===== src/rtl/motor_cmd_ctrl_pkg.sv =====
// motor_cmd_ctrl_pkg: command and state encodings shared with the Motor block
// Exports CMD_* bus codes, ST_* state codes and cmd_of(), the state-to-command decode.
package motor_cmd_ctrl_pkg;
    localparam logic [1:0] CMD_STOP = 2'b00;
    localparam logic [1:0] CMD_UP   = 2'b01;
    localparam logic [1:0] CMD_DOWN = 2'b10;
    localparam logic [2:0] ST_IDLE  = 3'd0;
    localparam logic [2:0] ST_UP    = 3'd1;
    localparam logic [2:0] ST_DOWN  = 3'd2;
    localparam logic [2:0] ST_DWELL = 3'd3;
    localparam logic [2:0] ST_FAULT = 3'd4;
    function automatic logic [1:0] cmd_of(input logic [2:0] st);
        return st == ST_UP ? CMD_UP : st == ST_DOWN ? CMD_DOWN : CMD_STOP;
    endfunction
endpackage


===== src/rtl/motor_cmd_ctrl_btn_sync.sv =====
// motor_cmd_ctrl_btn_sync: 2-FF synchroniser plus rising-edge detect for one raw button
// Ports: clk, reset (async active-low), btn_in (raw, async), pulse_out (1-cycle pulse per press)
module motor_cmd_ctrl_btn_sync (
    input  logic clk,
    input  logic reset,
    input  logic btn_in,
    output logic pulse_out
);
    logic [2:0] sync_q;
    always_ff @(posedge clk or negedge reset) begin
        if (!reset) sync_q <= '0;
        else        sync_q <= {sync_q[1:0], btn_in};
    end
    // sync_q[1] is the synchronised level, sync_q[2] its previous value
    assign pulse_out = sync_q[1] & ~sync_q[2];
endmodule


===== src/rtl/motor_cmd_ctrl.sv =====
// motor_cmd_ctrl: turns up/down/stop buttons into the Motor cmd bus with limits, reversal dwell and fault latch
// Ports: clk, reset (async active-low), btn_up/btn_down/btn_stop (raw), tope_a_s/tope_b_s (top/bottom limit),
//        cmd (00 stop, 01 up, 10 down), state_o (FSM state), fault (high in FAULT)
module motor_cmd_ctrl import motor_cmd_ctrl_pkg::*; #(
    parameter int MAX_TRAVEL  = 500_000_000,
    parameter int DEAD_CYCLES = 5_000_000
) (
    input  logic       clk,
    input  logic       reset,
    input  logic       btn_up,
    input  logic       btn_down,
    input  logic       btn_stop,
    input  logic       tope_a_s,
    input  logic       tope_b_s,
    output logic [1:0] cmd,
    output logic [2:0] state_o,
    output logic       fault
);
    localparam int TW = $clog2(MAX_TRAVEL + 1);
    localparam int DW = $clog2(DEAD_CYCLES + 1);
    logic          up_p, dn_p, st_p;
    logic          stop_req, up_req, dn_req, travel_done, dwell_done;
    logic [2:0]    state_q, state_d;
    logic [1:0]    pending_q, pending_d, cmd_q;
    logic [TW-1:0] travel_q, travel_d;
    logic [DW-1:0] dwell_q, dwell_d;
    motor_cmd_ctrl_btn_sync u_sync_up   (.clk(clk), .reset(reset), .btn_in(btn_up),   .pulse_out(up_p));
    motor_cmd_ctrl_btn_sync u_sync_down (.clk(clk), .reset(reset), .btn_in(btn_down), .pulse_out(dn_p));
    motor_cmd_ctrl_btn_sync u_sync_stop (.clk(clk), .reset(reset), .btn_in(btn_stop), .pulse_out(st_p));
    // simultaneous up and down is an ambiguous request, so it acts as stop
    assign stop_req    = st_p | (up_p & dn_p);
    assign up_req      = up_p & ~dn_p;
    assign dn_req      = dn_p & ~up_p;
    assign travel_done = travel_q == TW'(MAX_TRAVEL - 1);
    assign dwell_done  = dwell_q == DW'(DEAD_CYCLES - 1);
    always_comb begin
        state_d   = state_q;
        pending_d = pending_q;
        if (tope_a_s && tope_b_s) state_d = ST_FAULT;
        else if (stop_req) begin
            state_d   = ST_IDLE;
            pending_d = CMD_STOP;
        end else begin
            case (state_q)
                ST_IDLE: state_d = (up_req && !tope_a_s) ? ST_UP : (dn_req && !tope_b_s) ? ST_DOWN : ST_IDLE;
                ST_UP: begin
                    if (tope_a_s) state_d = ST_IDLE;
                    else if (travel_done) state_d = ST_FAULT;
                    else if (dn_req) begin
                        state_d   = ST_DWELL;
                        pending_d = CMD_DOWN;
                    end
                end
                ST_DOWN: begin
                    if (tope_b_s) state_d = ST_IDLE;
                    else if (travel_done) state_d = ST_FAULT;
                    else if (up_req) begin
                        state_d   = ST_DWELL;
                        pending_d = CMD_UP;
                    end
                end
                ST_DWELL: begin
                    // dwell expiry outranks a request arriving on the same cycle
                    if (dwell_done) begin
                        state_d   = pending_q == CMD_UP ? (tope_a_s ? ST_IDLE : ST_UP)
                                                        : (tope_b_s ? ST_IDLE : ST_DOWN);
                        pending_d = CMD_STOP;
                    end else if (up_req) pending_d = CMD_UP;
                    else if (dn_req) pending_d = CMD_DOWN;
                end
                default: ;
            endcase
        end
    end
    // both counters restart on any state change, so each entry into UP/DOWN/DWELL starts at zero
    assign travel_d = state_d != state_q ? '0 : travel_q == TW'(MAX_TRAVEL) ? travel_q : travel_q + TW'(1);
    assign dwell_d  = state_d != state_q ? '0 : dwell_q == DW'(DEAD_CYCLES) ? dwell_q : dwell_q + DW'(1);
    always_ff @(posedge clk or negedge reset) begin
        if (!reset) begin
            state_q   <= ST_IDLE;
            pending_q <= CMD_STOP;
            travel_q  <= '0;
            dwell_q   <= '0;
            cmd_q     <= CMD_STOP;
        end else begin
            state_q   <= state_d;
            pending_q <= pending_d;
            travel_q  <= travel_d;
            dwell_q   <= dwell_d;
            cmd_q     <= cmd_of(state_d);
        end
    end
    assign cmd     = cmd_q;
    assign state_o = state_q;
    assign fault   = state_q == ST_FAULT;
endmodule


===== config.mk =====
export PLATFORM = ihp-sg13g2
export DESIGN_NAME = motor_cmd_ctrl
export DESIGN_NICKNAME = d
export VERILOG_FILES = /design/src/rtl/motor_cmd_ctrl_pkg.sv /design/src/rtl/motor_cmd_ctrl_btn_sync.sv /design/src/rtl/motor_cmd_ctrl.sv
export SDC_FILE = /design/constraint.sdc
export NUM_CORES = 1
export LEC_CHECK = 0
export ABC_AREA = 1
export BUFFER_PORTS_ARGS = -buffer_cell sg13g2_buf_1
export CAP_MARGIN = 40
export CORE_MARGIN = 35
export CORE_UTILIZATION = 46
export DETAILED_ROUTE_END_ITERATION = 8
export GPL_TIMING_DRIVEN = 1
export PLACE_DENSITY = 0.62
export RECOVER_POWER = 25
export REMOVE_ABC_BUFFERS = 1
export SYNTH_ARGS = -nofsm -noshare
export SYNTH_HDL_FRONTEND = slang
export SYNTH_SLANG_ARGS = --single-unit

===== constraint.sdc =====
create_clock -name clk -period 5 [get_ports clk]
set_clock_uncertainty 0.05 [all_clocks]
set_input_delay 1.25 -clock clk [delete_from_list [all_inputs] [get_ports clk]]
set_output_delay 1.25 -clock clk [all_outputs]
set_load 0.1 [all_outputs]

==> results_dict.tcl, run 1 <==
set metrics [dict create \
    maxCapViolations 0 \
    layout-drive-gt1-share_pct 16.8 \
    cts_buffers 17 \
    drv_fanout 1 \
    fp.coreArea_um2 13300 \
    grt.overflow.total 0 \
    cts.sinks 68 \
    num_tap_cells 0 \
    boundaryPins 13 \
    layout-area-overhead-vs-synth_pct 9.15 \
    dp_cells 412 \
    die_h_um 187 \
    reg2reg_to "travel_q[22]" \
    p_sw_mw 0.225 \
    fillCellCount 765 \
    rrSetupSlack_ns 2.37 \
    diodes 0 \
    vdd_drop_max_uv 2420 \
    ys_seq_area_share_pct 52.7 \
    hp-class "reg2reg" \
    reg2regPathDepth 19 \
    p_leak_nw 424 \
    initial_core_util_pct 47.6 \
    track_usage_pct 3.55 \
    setup_violations 0 \
    netlist_area_um2 6330 \
    min_period_ns 2.70 \
    io_buffers 12 \
    arrival_ns 2.86 \
    yosys_warnings 1 \
    intPower_mw 1.02 \
    path_clk_slew_ns 0.03 \
    hold_depth 0 \
    synthDistinctLibCells 27 \
    clock_path_buffers 2 \
    ctsResizeCount 0 \
    hold_viol_final 0 \
    grt_pass1_wl_um 15100 \
    antenna_found_initial 0 \
    first_pass_iters 4 \
    wire_per_inst_um 20.0 \
    critPathMaxFanout 8 \
    rsz0062_at_grt "no" \
    dieArea_um2 35100 \
    final_max_slew_viol_count 0 \
    holdPathEnd "u_sync_up.sync_q[1]" \
    synth_top_area_share_pct 52.7 \
    placementRows 30 \
    p_clk_share_pct 32.3 \
    clock.fmax_mhz 371 \
    cts_root_buffer "buf_4" \
    critPathKind "in2reg" \
    synth.avg_cell_area_um2 16.3 \
    grt_start_max_net_pins 17 \
    nets 438 \
    power_frac_seq_pct 61.1 \
    ys.flop_type "dfrbpq_1" \
    final_cells 441 \
    r2r-start "travel_q[0]" \
    timing.final.crit_share_pct 54.0 \
    required_ns 5.16 \
    startpoint_type "input pin" \
    vias_per_cell 5.63 \
    violations "fanout limit" \
    regArea_um2 3330 \
    multiInputGateArea_um2 2590 \
    grt_pass1_vias 2656 \
    synth_area_leader_cell "dfrbpq_1" \
    vias 2481 \
    synthTopCellsByArea "dfrbpq_1 53%, nor3_2 10%, nor2_1 6.3%, nand2_1 5.2%, inv_1 5.1%" \
    setup_slack_ns 2.30 \
    slew_headroom_pct 82.9 \
    drc 0 \
    cts_htree_levels 4 \
    drtIter0Drc 71 \
    worstMarginPinSlew_ns 0.429 \
    syn_inst 389 \
    min_from "u_sync_up.sync_q[0]" \
    detailed_place_hpwl_um 6460 \
    ant_nets 0 \
    place_congestion 0.467 \
    ys_ff_latch 68 \
    die_w_um 187 \
    netSwitchingFraction_pct 18.0 \
    crit_path_end_kind "flip-flop" \
    status "complete, but fails checks" \
    dp_slack_ns 1.95 \
    combPwrFrac_pct 6.6 \
    cts_hold_buf 0 \
    cts_setup_buffers 0 \
    power_density_nw_per_um2 181 \
    routed_wirelength_um 8800 \
    cts_tree "built" \
    setup_tns_ns 0 \
    clkLatencyLatePin_ns 0.33 \
]
worst max-delay path, stage by stage:
cell and delay [ns]:
buf_1 0.07, nand2_1 0.09, nand2_1 0.09, nor2_1 0.07, nand2_1 0.06, a21oi_1 0.09, nand3_1 0.11, nand2_1 0.05
nand2_1 0.05, nand2_1 0.05, nor2_2 0.05, inv_2 0.08, buf_1 0.18, buf_1 0.25, buf_1 0.24, nor2_1 0.07
registers in the layout, indices dropped and copies added (netlist names):
register            cells
cmd                     2
dwell_q                23
pending_q               2
state_o                 3
travel_q               29
u_sync_down.sync_q      3
u_sync_stop.sync_q      3
u_sync_up.sync_q        3
power groups by stage:
stage	sequential (mW)	clock, mW	combinational, mW
2_1_floorplan	0.777	0	0.0482
3_3_place_gp	0.771	0	0.0820
3_5_place_dp	0.771	0	0.0832
4_1_cts	0.764	0.414	0.0838
5_1_grt	0.765	0.436	0.0913
6_report	0.764	0.403	0.0821
stage by stage:
stage                     area, µm²  util [%]  total power [mW]  hold WS (ns)
final                          6910      52.0              1.25         0.144
after global routing           6910      52.0              1.29         0.148
after CTS                      6910      52.0              1.26         0.145
after detailed placement       6450      48.6             0.855         0.136
after global placement         6450      48.6             0.853         0.136
after floorplan                6250         -             0.825         0.134
placed cells by master, fill, tap and decap left out, types with 7 or more instances in the layout:
cell type  netlist  routed
buf_8            1      16
xnor2_1         11      11
o21ai_1          7       7
nor3_2          40      40
nor3_1          15      15
inv_1           59      71
a21oi_1         24      24
nand3_1          9       9
nand4_1         10      10
buf_1            0      28
dfrbpq_1        68      68
nand2_1         45      45
nand2_2          7       7
nor2b_1          7       7
nor2_1          55      55
layout make-up:
cell class                      count  share of cell area (%)
Clock buffer                       17                    5.68
Clock inverter                     12                   0.946
Inverter                           60                    4.76
Multi-Input combinational cell    256                    37.4
Sequential cell                    68                    48.2
Timing Repair Buffer               28                    2.94
how the worst max path moves through the flow:
stage / startpoint / endpoint / slack (ns)
global route: travel_q[0] / travel_q[28] / 2.02
global placement: tope_b_s / travel_q[28] / 2.03
finish: tope_b_s / travel_q[28] / 2.30
CTS: tope_a_s / travel_q[22] / 2.29
floorplan: state_o[2] / fault / 2.07
detailed placement: tope_b_s / travel_q[28] / 1.95
cells by family (layout without fill, tap and decap cells):
logic type                count (synthesis)  count (layout)  synth area share (%)
xor gates and xnor gates                 12              12                  2.75
DFF                                      68              68                  52.7
buffers and inverters                    65             117                  6.48
AOI/OAI and AO/OA                        33              33                  4.79
and+or+nand+nor                         211             211                  33.3
metal layers:
layer,wire [µm],vias to the layer above,global-route usage [%]
Metal5,0,-,0
Metal2,4790,1057,8.43
Metal4,73,0,0
Metal1,-,1406,-
Metal3,3940,18,6.02
synthesized netlist by cell type (all sizes together) (7+ instances only):
| cell | number |
|---|---|
| dfrbpq | 68 |
| inv | 60 |
| nor2 | 59 |
| nor3 | 55 |
| nand2 | 52 |
| a21oi | 24 |
| nor2b | 11 |
| xnor2 | 11 |
| nand4 | 10 |
| nand3 | 9 |
| o21ai | 7 |
Note: power is estimated with default switching activity, not from simulation.
==> run 2, diff against run 1 <==
Clock period 5 ns to 2.6 ns, I/O delays scaled along.
==> run 2 against run 1 <==
Net effect: the run still ends with fanout limit unresolved; sequential cell count did not move; routed wire length rose by 2.2%; utilization rose by 0.19 points; sequential power rose by 92%; setup slack got worse by 2.1 ns; via count rose by 2.9%; critical endpoint is now dwell_q[17]; highest routed layer unchanged.
==> results_dict.tcl, run 2 (same netlist as run 1, synthesis figures left out) <==
set metrics [dict create \
    regMostFlops "travel_q" \
    vias 2553 \
    power_density_nw_per_um2 347 \
    grt_start_max_net_pins 17 \
    drv_fanout 1 \
    layout_commonest_cell "inv_1" \
    p_clk_share_pct 32.2 \
    cts_hold_buf 0 \
    vias_per_cell 5.76 \
    cts_tree "built" \
    io_buffers 12 \
    cts_buffers 17 \
    status "complete, but fails checks" \
    final_cells 443 \
    arrival_ns 2.51 \
    nets 440 \
    postPlaceCellArea_um2 6480 \
    largest_register_ff_count 29 \
    layout-area-overhead-vs-synth_pct 9.55 \
    fillCellCount 761 \
    crit_path_end_kind "flip-flop" \
    path_clk_slew_ns 0.03 \
    critPathMaxFanout 7 \
    r2r-start "travel_q[0]" \
    ant_nets 0 \
    drc 0 \
    p_sw_mw 0.433 \
    layout-drive-gt1-share_pct 17.4 \
    min_period_ns 2.36 \
    final_max_slew_viol_count 0 \
    die_w_um 187 \
    reg.largest.list "travel_q: 29 flops, dwell_q: 23 flops" \
    dieArea_um2 35100 \
    detailed_place_hpwl_um 6790 \
    cts_setup_buffers 0 \
    clock.fmax_mhz 424 \
    dp_cells 414 \
    rsz0062_at_grt "no" \
    num_tap_cells 0 \
    place_congestion 0.467 \
    grt.overflow.total 0 \
    antenna_found_initial 0 \
    fin_area_um2 6930 \
    power.total_mw 2.41 \
    final_cell_mix "71 x inv_1, 68 x dfrbpq_1, 55 x nor2_1" \
    maxCapViolations 0 \
    boundaryPins 13 \
    cts_root_buffer "buf_4" \
    netSwitchingFraction_pct 18.0 \
    grt_pass1_wl_um 15400 \
    intPower_mw 1.97 \
    hp-class "reg2reg" \
    first_pass_iters 4 \
    wire_per_inst_um 20.3 \
    violations "fanout limit" \
    vdd_drop_max_uv 10500 \
    diodes 0 \
    track_usage_pct 3.65 \
    hold_viol_final 0 \
    clkLatencyLatePin_ns 0.33 \
    slew_headroom_pct 82.3 \
    die_h_um 187 \
    startpoint_type "flip-flop" \
    drtIter0Drc 58 \
    power_frac_seq_pct 61.1 \
    routed_wirelength_um 8990 \
    p_leak_nw 423 \
    min_from "u_sync_up.sync_q[0]" \
    ctsResizeCount 0 \
    worstSetupStartpoint "travel_q[0]" \
    multiInputGateArea_um2 2590 \
    fp.coreArea_um2 13300 \
    cts.sinks 68 \
    regArea_um2 3330 \
    combPwrFrac_pct 6.7 \
    clock_path_buffers 2 \
    cts_htree_levels 4 \
    initial_core_util_pct 47.6 \
    grt_pass1_vias 2641 \
    required_ns 2.75 \
    critPathKind "reg2reg" \
    timing.final.crit_share_pct 90.7 \
    rrSetupSlack_ns 0.24 \
    setup_violations 0 \
    postLayoutCoreUtil_pct 52.2 \
    worstMarginPinSlew_ns 0.443 \
    placementRows 30 \
    setup_tns_ns 0 \
]
run 2: changes by cell type in the layout (fill, tap and decap cells not counted):
cell   before  now
buf_1      28   27
buf_4       1    2
buf_2       0    2
run 2: cell type report:
cell class              instances  share of cell area (%)
flip-flops and latches         68                    48.1
multi-input cells             256                    37.3
clock buffers                  17                    5.65
inverters                      60                    4.74
repair buffers                 30                    3.30
clock inverters                12                   0.942
run 2: critical path, stage by stage (launching register included):
cell	delay, ns
dfrbpq_1	0.23
nand2_2	0.08
nor2b_2	0.09
nand2_2	0.07
nor2b_2	0.09
nand2_2	0.10
nor3_2	0.18
nand3b_1	0.28
o21ai_1	0.21
nand2_2	0.09
nand2_2	0.05
nand2_2	0.04
nand2_1	0.04
nand2_1	0.06
nor2_2	0.09
inv_2	0.09
buf_1	0.13
buf_1	0.17
nor3_2	0.09
run 2: routing by layer:
metal,vias up,wire length (µm),track usage (%),share of wire (%)
Metal1,1415,-,-,-
Metal2,1118,4930,8.67,55
Metal4,0,39,0,0.43
Metal3,20,4020,6.19,45
Metal5,-,0,0,0
run 2: path summary, 6_finish.rpt:
kind	to	cells after the start
worst max-delay path	dwell_q[17]	18
worst min-delay path	u_sync_up.sync_q[1]	0
worst max register to register	dwell_q[17]	18
worst min register to register	u_sync_up.sync_q[1]	0
max in group asynchronous	dwell_q[0]	4
min in group asynchronous	u_sync_up.sync_q[2]	1
run 2: per-stage QoR:
stage          setup WS, ns  hold WS (ns)
6_report              0.243         0.147
5_1_grt              0.0169         0.153
4_1_cts               0.235         0.151
3_5_place_dp          0.267         0.139
3_3_place_gp          0.410         0.135
2_1_floorplan         0.269         0.134
run 2: power groups by stage:
stage | Sequential [mW] | Clock [mW] | Combinational [mW]
CTS | 1.47 | 0.796 | 0.164
global placement | 1.48 | 0 | 0.163
global route | 1.47 | 0.838 | 0.180
floorplan | 1.49 | 0 | 0.0927
finish | 1.47 | 0.775 | 0.162
detailed placement | 1.48 | 0 | 0.163
